$ cat src/rtl/ib_fetch_sequencer.sv
// Instruction fetch sequencer: owns the PC, issues one memory read at a time, hands words to decode.
// Optional macro IB_HALT_ON_WRAP_EN: accepting the last address halts instead of wrapping the PC.
module ib_fetch_sequencer #(
  parameter int                AWIDTH     = 6,
  parameter int                RWIDTH     = 32,
  parameter int                MEM_LAT    = 1,
  parameter logic [AWIDTH-1:0] RESET_ADDR = '0
) (
  input  logic              clk,
  input  logic              rst,
  input  logic              start,
  input  logic              redirect,
  input  logic [AWIDTH-1:0] redirect_addr,
  output logic              mem_req,
  output logic [AWIDTH-1:0] mem_addr,
  input  logic [RWIDTH-1:0] mem_rdata,
  output logic              instr_valid,
  input  logic              instr_ready,
  output logic [RWIDTH-1:0] instr,
  output logic [AWIDTH-1:0] instr_addr,
  output logic [AWIDTH-1:0] pc,
  output logic              halted
);

  localparam int              CW   = (MEM_LAT > 1) ? $clog2(MEM_LAT) : 1;
  localparam logic [CW-1:0]   LAST = CW'(MEM_LAT - 1);

  typedef enum logic [2:0] {IDLE, REQ, WAIT, VALID, HALT} state_t;

  state_t            state, state_nx;
  logic [AWIDTH-1:0] pc_nx;
  logic [CW-1:0]     cnt;
  logic              capture;

  assign mem_addr = pc;

  always_ff @(posedge clk or posedge rst) begin
    if (rst) state <= IDLE;
    else     state <= state_nx;
  end

  always_comb begin
    state_nx    = state;
    pc_nx       = pc;
    capture     = 1'b0;
    mem_req     = 1'b0;
    instr_valid = 1'b0;
    halted      = 1'b0;
    case (state)
      IDLE: begin
        if (start) begin
          state_nx = REQ;
          pc_nx    = RESET_ADDR;
        end
      end
      REQ: begin
        mem_req  = 1'b1;
        state_nx = WAIT;
      end
      WAIT: begin
        if (cnt == LAST) begin
          capture  = 1'b1;
          state_nx = VALID;
        end
      end
      VALID: begin
        instr_valid = 1'b1;
        if (instr_ready) begin
          pc_nx    = pc + AWIDTH'(1);
          state_nx = REQ;
`ifdef IB_HALT_ON_WRAP_EN
          if (pc == {AWIDTH{1'b1}}) state_nx = HALT;
`endif
        end
      end
      HALT: begin
`ifdef IB_HALT_ON_WRAP_EN
        halted = 1'b1;
`endif
      end
      default: state_nx = IDLE;
    endcase
    // Redirect wins in every state, including over start and over a handshake.
    if (redirect) begin
      state_nx = REQ;
      pc_nx    = redirect_addr;
      capture  = 1'b0;
    end
  end

  always_ff @(posedge clk or posedge rst) begin
    if (rst) begin
      pc         <= RESET_ADDR;
      cnt        <= '0;
      instr      <= '0;
      instr_addr <= '0;
    end else begin
      pc <= pc_nx;
      if (state == REQ)       cnt <= '0;
      else if (state == WAIT) cnt <= cnt + CW'(1);
      if (capture) begin
        instr      <= mem_rdata;
        instr_addr <= pc;
      end
    end
  end

endmodule

$ cat config.mk
export PLATFORM = ihp-sg13g2
export DESIGN_NAME = ib_fetch_sequencer
export DESIGN_NICKNAME = d
export VERILOG_FILES = /design/src/rtl/ib_fetch_sequencer.sv
export SDC_FILE = /design/constraint.sdc
export NUM_CORES = 1
export LEC_CHECK = 0
export BUFFER_PORTS_ARGS = -buffer_cell sg13g2_buf_4
export CORE_MARGIN = 20
export CORE_UTILIZATION = 43
export CTS_CLUSTER_DIAMETER = 120
export DETAILED_ROUTE_END_ITERATION = 6
export MAX_ROUTING_LAYER = Metal4
export PLACE_DENSITY = 0.77
export SYNTH_ARGS = -nofsm -noshare
export SYNTH_HDL_FRONTEND = slang
export SYNTH_SLANG_ARGS = --single-unit
$ cat constraint.sdc
create_clock -name clk -period 1.1 [get_ports clk]
set_clock_uncertainty 0.05 [all_clocks]
set_input_delay 0 -clock clk [delete_from_list [all_inputs] [get_ports clk]]
set_output_delay 0 -clock clk [all_outputs]
set_load 0.03 [all_outputs]
==> results by stage, run 1 <==
Run status:
- The flow ran to the end, and the final reports show no timing, DRC or antenna violations.

Synthesis:
- The number of distinct library cells after synthesis is 25.
- Yosys attributes the largest share of cell area to sg13g2_dfrbpq_1, sg13g2_mux2_1, sg13g2_a21oi_1.
- The number of nets handed over by synthesis was 198.
- The dominant register cell in the synthesized netlist is sg13g2_dfrbpq_1.
- The most used standard cell by instance count after synthesis is sg13g2_dfrbpq_1.
- The area share of the leading cell type in the synthesized netlist is ~64%.
- The number of instances in the synthesized netlist is roughly 160.
- Each instance of the synthesized netlist takes up on average roughly 23 um^2.
- The warning count from the yosys run is 1.
- The combined area of all synthesized cells is 3616 um^2.
- By count the netlist is led by sg13g2_dfrbpq_1, sg13g2_mux2_1, sg13g2_nand2_1.
- The post-synthesis sequential element count is 47.
- The share of the yosys chip area belonging to registers is a little under two thirds.
- sg13g2_dfrbpq_1 takes more of the synthesized area than any other cell.

Setup path:
- For the worst flop-to-flop path, the logic depth is 5.
- The largest individual stage delay along the critical path comes from the cell sg13g2_or4_2.
- For the worst setup path, the data arrival time is 1.07 ns.
- STA classifies the critical path startpoint as a flop.
- The critical path goes through and2_2, a221oi_1, buf_2, or4_2, nand3_1.
- The worst register-to-register path begins at state[0].
- In this run the register-to-register setup slack is 0.09 ns.
- STA puts the critical path data required time at approximately 1.2 ns.
- In this design, the stage delay of the slowest critical-path cell is approximately 0.25 ns.
- The worst setup path is captured at a flop.
- The terminus of the critical flop-to-flop path is mem_addr[5].
- The type of the worst setup path is reg -> reg.
- In this run the worst path has a maximum fanout of 8.

Timing:
- Headroom to the max-slew limit came out at between 80% and 90%.
- Setup repair after global routing left no endpoint under its margin.
- The hold violation total from the final report is 0.
- The worst setup slack after layout is 0.08881 ns.
- The number of max-slew violations in the final report is 0.
- The total setup violations reported at the end of the flow is 0.
- Timing would allow up to 988.9 MHz.
- At the pin with the least slew margin, the transition time is approximately 0.26 ns.
- The number of max-fanout violations in the final report is 0.
- The period utilization is ~92%.
- Final hold analysis gives a worst-case slack of 0.05948 ns.
- The post-layout minimum cycle time is around 1.0 ns.
- The final-layout setup total negative slack is 0 ns.

Finish:
- 0 antenna diodes ended up in the layout.
- The layout-stage area growth over the synthesis result is 62.57%.
- The layout net count is ~360.
- Cells with a size suffix above 1 make up 37.18% of the layout.
- The utilization after layout is 74.14%.
- The final standard cell area without fillers is 5879 um^2.

Power and ir drop:
- The leakage power total is between 150 and 200 nW.
- For this design the ratio of total power to cell area is approximately 1100 nW/um^2.
- VDD sags by at most around 0.0076 V.
- The clock network fraction of total power is approximately a tenth.
- Cell internal power was estimated by the tool at ~4.5 mW.
- The sequential cell fraction of total power is a little under three fifths.
- The switching share of total power is between 20% and 30%.
- Combinational logic is responsible for between 30 and 40% of the overall power.
- The net switching power figure is 1.669 mW.

Floorplanning:
- The starting density of the core is a little under half.
- The total die area is 17,350 um^2.
- The number of ports placed on the die boundary is 96.
- The width of the chip is between 100 and 150 um.
- During tapcell insertion the tool placed 0 well taps.
- The die is around 130 um tall.
- The total number of placement rows is 23.
- The core area is about 8000 um^2.

Placement:
- At the end of routability-driven placement, the weighted congestion stood at between 0.7 and 0.8.
- Input and output buffers added on the ports amount to 94.
- The post-detailed-placement half-perimeter wirelength is approximately 6.6 mm.
- The total cell area at the placement stage is between 5000 and 6000 um^2.
- Timing analysis after detailed placement gives a worst setup slack of 0.07773 ns.

Global routing:
- For this run, the total global-route usage over all layers was measured as approximately a tenth.
- Entering global routing, the biggest net connects 9 pins.
- The number of global-route vias before repair is around 1,900.
- The wire length of the first global-routing pass is between 10 and 15 mm.
- The number of antenna violations at the first check in global routing is 0.
- Summed over all layers, the global routing overflow is 0.

Hold path:
- The hold path depth is 4.
- The path with the worst hold slack has its endpoint at state[0].
- The path type of the worst min-delay path is in -> reg.
- The worst hold path begins at start.

Detailed routing:
- The routed design has 9.397 mm of wire.
- For this block, the via count after detailed routing is between 1,500 and 2,000.
- For this run, design rule violations remaining after detail routing come to 0.
- The number of detailed-route iterations in the first pass is 4.
- The starting DRC count in detailed routing is 67.
- The post-detailed-route count of antenna-violating nets is 0.
- Using the TritonRoute via totals, the vias-per-cell ratio works out to about 5.4.
- After detailed routing, the average wire length per cell comes to 30.12 um.

Clock tree:
- In this run the number of H-tree levels came out at 3.
- The number of clock sinks seen by CTS is 47.
- The clock passes through at most 2 buffers.
- The clock reaches the later pin of the worst-skew pair after 0.23 ns.
- The cell sitting at the root of the clock tree is a sg13g2_buf_4.
- The CTS tree is built.
- The clock edge transition at the registers on the reported setup and hold paths is 0.04 ns.
- Buffers inserted during clock tree synthesis total 9.

Job:
- The number of max-capacitance violations reported is 0.
-- worst max-delay path by stage --
| stage | end | startpoint | slack, ns |
|---|---|---|---|
| after CTS | mem_addr[5] | state[0] | 0.06 |
| final | mem_addr[5] | state[0] | 0.09 |
| after floorplan | cnt | rst | 0.02 |
| after global routing | mem_addr[5] | state[1] | 0.02 |
| after global placement | mem_addr[5] | state[0] | 0.10 |
| after detailed placement | mem_addr[5] | state[0] | 0.08 |
-- stage by stage --
step                total power [mW]  instances
global route                   6.420        312
floorplan                      4.368        155
CTS                            6.159        311
finish                         6.184        312
global placement               5.382        261
detailed placement             5.415        261
-- sequential cells by signal, indices dropped and copies added, names as in the netlist --
| name | flops |
|---|---|
| cnt | 1 |
| instr | 32 |
| instr_addr | 6 |
| mem_addr | 6 |
| state | 2 |
-- per-layer routing --
| metal | GRT usage [%] | wire, um | vias up | share of wire [%] |
|---|---|---|---|---|
| Metal1 | - | - | 894 | - |
| Metal2 | 19.90 | 5309 | 765 | 56 |
| Metal3 | 11.63 | 4054 | 14 | 43 |
| Metal4 | 0 | 33 | 0 | 0.35 |
| Metal5 | - | 0 | - | 0 |
-- critical path, delay by kind of cell, from the launching register on --
kind	cells	cell delay, ns
AOI/OAI and AO/OA	1	0.09
buffers and inverters	1	0.13
DFF	1	0.21
and+or+nand+nor	3	0.42
-- repair_timing --
action | 4_1_cts | 5_1_grt
resized for setup | 0 | 4
hold buffers | 40 | 0
endpoints found under the setup margin | 0 | 6
hold endpoints to repair | 40 | 0
setup buffers | 0 | 1
-- logic make-up after synthesis --
group                     Yosys count  share of synthesized area [%]
AOI/OAI and AO/OA                  16                          4.364
other                               1                         0.2007
buffers and inverters              18                          3.914
DFF                                47                          63.67
muxes                              36                          18.06
xor gates and xnor gates            1                         0.4014
and+or+nand+nor                    36                          9.383
-- area by class of cell --
type	count	area (um^2)
timing repair buffer	161	2235
sequential	47	2306
fill	317	2050
multi-input combinational	89	1172
clock inverter	1	5.443
inverter	4	21.77
clock buffer	9	130.6
tie	1	7.258
-- placed cells by master (no fill, tap or decap), drive strengths merged, types with 2 or more instances in the layout --
cell	instances
o21ai	5
or4	4
dlygate4sd3	40
mux2	36
a221oi	2
nor2	5
nand3	6
a21oi	8
buf	130
nor2b	4
inv	5
nand2	10
dfrbpq	47
-- power groups by stage --
stage / clock network [mW] / logic, mW / registers (mW)
finish: 0.663 / 2.11 / 3.41
CTS: 0.666 / 2.11 / 3.38
global placement: 0 / 1.99 / 3.39
global route: 0.736 / 2.23 / 3.45
detailed placement: 0 / 2.01 / 3.41
floorplan: 0 / 0.438 / 3.93
Power figures use the tool's default switching activity.
==> run 2, diff against run 1 <==
==> config.mk (replaced) <==
export PLATFORM = ihp-sg13g2
export DESIGN_NAME = ib_fetch_sequencer
export DESIGN_NICKNAME = d
export VERILOG_FILES = /design/src/rtl/ib_fetch_sequencer.sv
export SDC_FILE = /design/constraint.sdc
export NUM_CORES = 1
export LEC_CHECK = 0
export CORE_MARGIN = 20
export CORE_UTILIZATION = 54
export CTS_CLUSTER_DIAMETER = 120
export DETAILED_ROUTE_END_ITERATION = 6
export DONT_BUFFER_PORTS = 1
export MAX_ROUTING_LAYER = Metal4
export PLACE_DENSITY = 0.76
export SYNTH_ARGS = -nofsm -noshare
export SYNTH_HDL_FRONTEND = slang
export SYNTH_SLANG_ARGS = --single-unit
==> run 2 against run 1 <==
  * Cell area shrank 22%
  * Combinational power shrank 68%
  * Via count shrank 16%
  * Sequential power grew 18%
  * Clock power shrank 2%
  * Clock-buffer cell count is the same
  * Critical path type is now in -> reg
  * Critical endpoint is now mem_addr[3]
  * Highest routed layer unchanged
==> results by stage, run 2 (synthesis results as in run 1) <==
Floorplanning:
- The starting density of the core is 58.62% (+13 points).
- The number of ports placed on the die boundary came to 96 (unchanged).
- The width of the chip came to 121.8 um (-7.5%).
- The total die area was 14,840 um^2 (-14%).
- The tap cell instance count was 0 (unchanged).
- The die extent in y came to 121.8 um (-7.5%).
- The core area is 6169 um^2 (-22%).
- The total number of placement rows is 20 (-13%).

Placement:
- The final estimated routing congestion in global placement was 0.6406 (-9.9%).
- The count of buffers inserted at the top-level ports is 0 (-100%).
- The post-detailed-placement half-perimeter wirelength is 5.788 mm (-13%).
- The total cell area at the placement stage is 3739 um^2 (-26%).
- The instance count after placement with tap cells included is 167 (-36%).
- The worst slack at placement is 0.05554 ns (-0.02220 ns).

Clock tree:
- The depth of the CTS H-tree is 3 (unchanged).
- The maximum clock path buffer count is 2 (unchanged).
- The clock edge transition at the registers on the reported setup and hold paths was 0.04 ns (about the same).
- The cell chosen for the clock root is sg13g2_buf_4.
- The number of clock sinks seen by CTS is 47 (unchanged).
- The insertion delay to the later sink of the worst-skew pair came to 0.22 ns (about the same).
- The number of buffers created by CTS was 9 (unchanged).
- The CTS tree is built.

Detailed routing:
- The starting DRC count in detailed routing is 76 (+13%).
- The average wire per cell in the routed design is 36.79 um (+22%).
- The number of detailed-route iterations in the first pass is 4 (unchanged).
- The post-detailed-route count of antenna-violating nets is 0 (unchanged).
- The total via count in the routed design is 1,403 (-16%).
- The DRC violation count after routing is 0 (unchanged).
- The post-detailed-route via-to-cell ratio came to 6.348 (+18%).
- The wire length reported by the detailed router is 8.131 mm (-13%).

Timing:
- The number of max-fanout violations in the final report was 0 (unchanged).
- The worst-case hold slack is 0.01646 ns (-0.04302 ns).
- The pin slew with the least headroom to its limit came to 0.2869 ns (+0.02571 ns).
- The hold violation total from the final report is 0 (unchanged).
- The final-layout setup total negative slack was 0 ns (unchanged).
- The post-layout minimum cycle time is 1.067 ns (+0.05581 ns).
- The max-slew headroom at the worst pin was 88.56% (-1.0 points).
- The period utilization came to 97.00% (+5.1 points).
- The worst setup slack after layout is 0.03300 ns (-0.05581 ns).
- The total setup violations reported at the end of the flow is 0 (unchanged).
- The maximum operating frequency was 937.2 MHz (-5.2%).
- The number of max-slew violations in the final report is 0 (unchanged).

Finish:
- The number of antenna diodes is 0 (unchanged).
- The flip-flop count of the largest register after layout came to 32 (unchanged).
- Relative to the synthesized area, the layout overhead comes to 26.74%.
- The library cell used most frequently in the layout, excluding fill and tap cells, is sg13g2_dfrbpq_1.
- The final cell count without fillers was 221 (-29%).
- The final standard cell area without fillers came to 4583 um^2 (-22%).
- The number of filler cells placed in the layout is 234 (-26%).
- The fraction of layout cells with a size suffix above 1 is 12.67% (-25 points).
- The layout net count is 265 (-26%).
- The area of the multi-input gates came to 1165 um^2 (-0.62%).
- More flip-flops sit in one register than any other, and that register is instr.
- The area of all sequential standard cells was 2306 um^2 (unchanged).
- In the layout the commonest cells are sg13g2_dfrbpq_1, sg13g2_dlygate4sd3_1, sg13g2_mux2_1.

Power and ir drop:
- The power density over the cells came to 1169 nW/um^2 (+11%).
- The maximum VDD drop is 0.008646 V (+14%).
- The leakage power total is 141.1 nW (-27%).

Global routing:
- The pin count of the biggest net entering global routing is 12 (+3).
- The number of antenna violations at the first check in global routing is 0 (unchanged).
- The aggregate global routing overflow is 0 (unchanged).
- The global-route usage over all layers is 10.49% (-0.13 points).
- The number of global-route vias before repair is 1,462 (-21%).
- The wire length of the first global-routing pass is 11.73 mm (-18%).

Hold path:
- The startpoint of the tightest hold check path is start.
- The min-delay analysis places its worst path in the category in -> reg.

Setup path:
- STA classifies the critical path endpoint as a flop.
- Counting stages on the worst path, the most repeated cell is sg13g2_buf_2.
- The arrival time of the worst setup path was 1.12 ns (+0.05 ns).
- The highest fanout seen on the critical path came to 8 (unchanged).
- Among all stages on the critical path, the largest delay is contributed by sg13g2_dlygate4sd3_1.
- The worst register-to-register path begins at state[0].
- The worst setup path is launched from an input port.
- The type of the worst setup path is in -> reg.
- The family with the most delay on the worst path is buffers and inverters.
- Traced cell by cell, the critical path runs through dlygate4sd3_1, buf_2, nand3b_1, buf_2, or4_2, nand3_1.
- The worst endpoint required time is 1.16 ns (about the same).
- The largest incremental delay on the critical path is 0.41 ns (+0.16 ns).
- The buffer and inverter count on the worst path is 3 (+2).
- The beginning of the critical path is redirect.

Job:
- The number of max-capacitance violations reported was 0 (unchanged).

Run status:
- The run finished with clean final reports.
run 2: changes by cell type in the layout (fill, tap and decap cells not counted):
cell                  previous run  this run
sg13g2_nand2_1                   9        10
sg13g2_nand2_2                   1         0
sg13g2_dlygate4sd3_1            40        42
sg13g2_nor2b_2                   1         0
sg13g2_buf_1                    21        14
sg13g2_nor2b_1                   3         4
sg13g2_buf_2                     4         8
sg13g2_buf_4                   105        15
run 2: timing repair:
item,CTS,global route
hold endpoints to repair,42,0
gates resized for setup,0,4
hold buffers,42,0
endpoints found under the setup margin,0,8
setup buffers,0,1
run 2: final timing paths:
check | end | slack, ns | cells after the start
max | mem_addr[3] | 0.03 | 6
min | mem_addr[0] | 0.02 | 4
max reg2reg | mem_addr[3] | 0.08 | 5
min reg2reg | state[1] | 0.31 | 2
max in group asynchronous | instr[10] | 0.25 | 4
min in group asynchronous | instr[21] | 0.36 | 2
run 2: layer usage:
layer	vias to the layer above	wire length, um	global-route usage [%]	share of wire, %
Metal2	664	4596	20.79	57
Metal5	-	0	-	0
Metal3	35	3391	10.58	42
Metal1	704	-	-	-
Metal4	0	143	0.06506	1.8
run 2: metrics by stage:
| step | util, % | power [mW] |
|---|---|---|
| floorplan | - | 4.368 |
| global placement | 60.62 | 4.592 |
| detailed placement | 60.62 | 4.635 |
| CTS | 73.94 | 5.368 |
| global route | 74.29 | 5.544 |
| finish | 74.29 | 5.359 |
run 2: final cells by class:
type / instances / share of cell area (%)
Tie cell: 1 / 0.1584
Clock inverter: 1 / 0.1188
Multi-Input combinational cell: 89 / 25.42
Inverter: 4 / 0.4751
Clock buffer: 9 / 2.850
Sequential cell: 47 / 50.32
Timing Repair Buffer: 70 / 20.67
run 2: power breakdown:
group          switching, mW  total (mW)  internal [mW]
combinational          0.272       0.678          0.406
sequential             0.878        4.03           3.15
clock                  0.346       0.649          0.303
total                   1.50        5.36           3.86
run 2: tightest hold or removal path, cell delays in order:
cell	delay (ns)
sg13g2_a221oi_1	0.07
sg13g2_buf_1	0.09
sg13g2_a221oi_1	0.06
sg13g2_a21oi_1	0.04
==> run 3, diff against run 2 <==
--- a/config.mk
+++ b/config.mk
@@ -6,12 +6,11 @@
 export NUM_CORES = 1
 export LEC_CHECK = 0
 export CORE_MARGIN = 20
-export CORE_UTILIZATION = 54
+export CORE_UTILIZATION = 45
 export CTS_CLUSTER_DIAMETER = 120
 export DETAILED_ROUTE_END_ITERATION = 6
 export DONT_BUFFER_PORTS = 1
-export MAX_ROUTING_LAYER = Metal4
-export PLACE_DENSITY = 0.76
+export PLACE_DENSITY = 0.65
 export SYNTH_ARGS = -nofsm -noshare
 export SYNTH_HDL_FRONTEND = slang
 export SYNTH_SLANG_ARGS = --single-unit
==> run 3 against run 2 <==
  * Non-clock buffer count increased by 3
  * Fmax decreased by 0.70%
  * Critical path type is now reg -> reg
  * Worst hold slack improved by 0.046 ns
  * Via count increased by 2.6%
  * Global-route usage decreased by 3.8 points
  * Combinational power about the same
  * Power decreased by 0.15%
  * Routed wire length decreased by 2.8%
  * Clock power increased by 1%
==> results by stage, run 3 (synthesis results as in run 1) <==
Power and ir drop:
- The power density over the cells is 1161 nW/um^2 (-0.66%).
- The maximum VDD drop is 0.009478 V (+9.6%).
- The part of the power in combinational logic is 12.7% (about the same).
- The clock network fraction of total power is 12.3% (+0.2 points).
- The cell internal power dissipation is 3.867 mW (+0.10%).
- The sequential cell fraction of total power is 75.0% (-0.2 points).
- The net switching power figure was 1.483 mW (-0.80%).
- The switching share of total power is 27.72% (-0.18 points).
- The leakage power total was 238.1 nW (+69%).

Timing:
- The maximum operating frequency is 930.7 MHz (-0.70%).
- The total setup violations reported at the end of the flow came to 0 (unchanged).
- The number of max-slew violations in the final report is 0 (unchanged).
- The hold violation total from the final report is 0 (unchanged).
- The post-layout minimum cycle time is 1.074 ns (+0.007494 ns).
- Setup repair after global routing could not meet its margin everywhere.
- The period utilization is 97.68% (+0.68 points).
- The final-layout setup total negative slack is 0 ns (unchanged).
- The pin slew with the least headroom to its limit was 0.2783 ns (-0.008586 ns).
- The max-slew headroom at the worst pin was 88.90% (+0.34 points).
- The number of max-fanout violations in the final report came to 0 (unchanged).
- The worst-case hold slack is 0.06243 ns (+0.04597 ns).

Finish:
- The fraction of layout cells with a size suffix above 1 is 12.95% (+0.28 points).
- The flip-flop count of the largest register after layout is 32 (unchanged).
- The utilization after layout came to 59.35% (-15 points).
- The layout net count is 268 (+1.1%).
- Leaving out fill and tap cells, the most frequent cells in the layout are sg13g2_dfrbpq_1, sg13g2_dlygate4sd3_1, sg13g2_mux2_1.
- The layout-stage area growth over the synthesis result is 27.40%.
- The final standard cell area without fillers is 4607 um^2 (+0.51%).
- More flip-flops sit in one register than any other, and that register is instr.
- The number of antenna diodes is 0 (unchanged).
- The leading cell type in the layout, fill and taps excluded is sg13g2_dfrbpq_1.

Clock tree:
- TritonCTS built the clock tree.
- The depth of the CTS H-tree came to 3 (unchanged).
- The clock edge transition at the registers on the reported setup and hold paths is 0.05 ns (about the same).
- The number of clock sinks seen by CTS is 47 (unchanged).
- Clock tree synthesis selected as its root buffer the cell sg13g2_buf_4.
- The insertion delay to the later sink of the worst-skew pair is 0.23 ns (about the same).
- The number of buffers created by CTS is 9 (unchanged).
- The maximum clock path buffer count is 2 (unchanged).

Detailed routing:
- The number of detailed-route iterations in the first pass was 4 (unchanged).
- The starting DRC count in detailed routing is 72 (-5.3%).
- The post-detailed-route count of antenna-violating nets is 0 (unchanged).
- The wire length reported by the detailed router is 7.906 mm (-2.8%).
- The DRC violation count after routing is 0 (unchanged).
- The average wire per cell in the routed design was 35.29 um (-4.1%).
- The post-detailed-route via-to-cell ratio came to 6.429 (+1.3%).
- The total via count in the routed design is 1,440 (+2.6%).

Setup path:
- The setup slack of the most critical reg-to-reg path came to 0.03 ns (-0.05 ns).
- The terminus of the critical flop-to-flop path is state[0].
- The critical path starts at state[1].
- The worst reg-to-reg path cell count is 4 (-1).
- The category of the worst setup path capture point is a flop.
- The arrival time of the worst setup path is 1.13 ns (about the same).
- The critical path launch point type is a flop.
- The worst endpoint required time is 1.16 ns (about the same).
- The highest fanout seen on the critical path is 5 (-3).
- In this run the critical register-to-register path is launched from state[1].
- The worst setup path is of the reg -> reg kind.

Job:
- The number of max-capacitance violations reported is 0 (unchanged).

Floorplanning:
- The total die area is 16,810 um^2 (+13%).
- The core area is 7762 um^2 (+26%).
- The width of the chip came to 129.6 um (+6.4%).
- The starting density of the core was 46.59% (-12 points).
- The number of ports placed on the die boundary is 96 (unchanged).
- The die extent in y is 129.6 um (+6.4%).
- The total number of placement rows is 23 (+15%).
- The tap cell instance count is 0 (unchanged).

Global routing:
- The global-route usage over all layers came to 6.648% (-3.8 points).
- The aggregate global routing overflow was 0 (unchanged).
- The pin count of the biggest net entering global routing is 10 (-2).
- The wire length of the first global-routing pass is 11.83 mm (+0.86%).
- The number of global-route vias before repair came to 1,526 (+4.4%).
- The number of antenna violations at the first check in global routing came to 0 (unchanged).

Placement:
- The post-detailed-placement half-perimeter wirelength is 5.807 mm (+0.32%).
- The final estimated routing congestion in global placement came to 0.5957 (-7.0%).
- The total cell area at the placement stage came to 3750 um^2 (+0.29%).
- The count of buffers inserted at the top-level ports came to 0 (unchanged).

Run status:
- The run finished with clean final reports.

Hold path:
- The worst hold path belongs to the class in -> reg.
- In this run the most critical hold path is launched from redirect.
- The hold path depth is 3 (-1).
- The worst hold path terminates at mem_addr[2].
## run 3: routing by layer
metal   up-vias  track usage [%]  wire length (um)
Metal1      715                -                 -
Metal2      696            17.33              4375
Metal3       27            10.19              3369
Metal4        2          0.02782               157
Metal5        -                0                 3
## run 3: worst max-delay path by stage
stage                        to  slack, ns
floorplan                   cnt       0.02
global placement    mem_addr[4]       0.09
detailed placement  mem_addr[4]      0.001
CTS                    state[0]       0.02
global route           state[0]      -0.03
finish                 state[0]       0.03
## run 3: through the flow
stage               setup slack, ns  total power, mW  instances
detailed placement         0.001213            4.626        169
global placement            0.08823            4.591        169
CTS                         0.01630            5.381        221
floorplan                   0.02100            4.368        155
global route               -0.02702            5.546        224
finish                      0.02551            5.351        224
## run 3: what timing repair did
action | in CTS | in global routing
setup buffers | 0 | 2
hold buffers | 42 | 0
setup endpoints to repair | 1 | 7
endpoints found under the hold margin | 42 | 0
gates resized for setup | 1 | 6
## run 3: cell type report
class                      instances  area [um^2]
sequential                        47         2306
tie                                1        7.258
clock buffer                       9        130.6
multi-input combinational         89         1165
clock inverter                     1        5.443
fill                             369         3155
timing repair buffer              73        968.9
inverter                           4        23.59
## run 3: power by group through the flow
stage               clock [mW]  combinational [mW]  sequential (mW)
global route             0.725               0.748             4.07
floorplan                    0               0.438             3.93
CTS                      0.676               0.676             4.03
finish                   0.658               0.680             4.01
global placement             0               0.545             4.05
detailed placement           0               0.570             4.06
## run 3: worst max-delay path, stage by stage (launching register included)
cell	delay, ns
sg13g2_dfrbpq_2	0.21
sg13g2_nor2b_1	0.13
sg13g2_a21oi_1	0.08
sg13g2_or2_1	0.11
sg13g2_dlygate4sd3_1	0.38
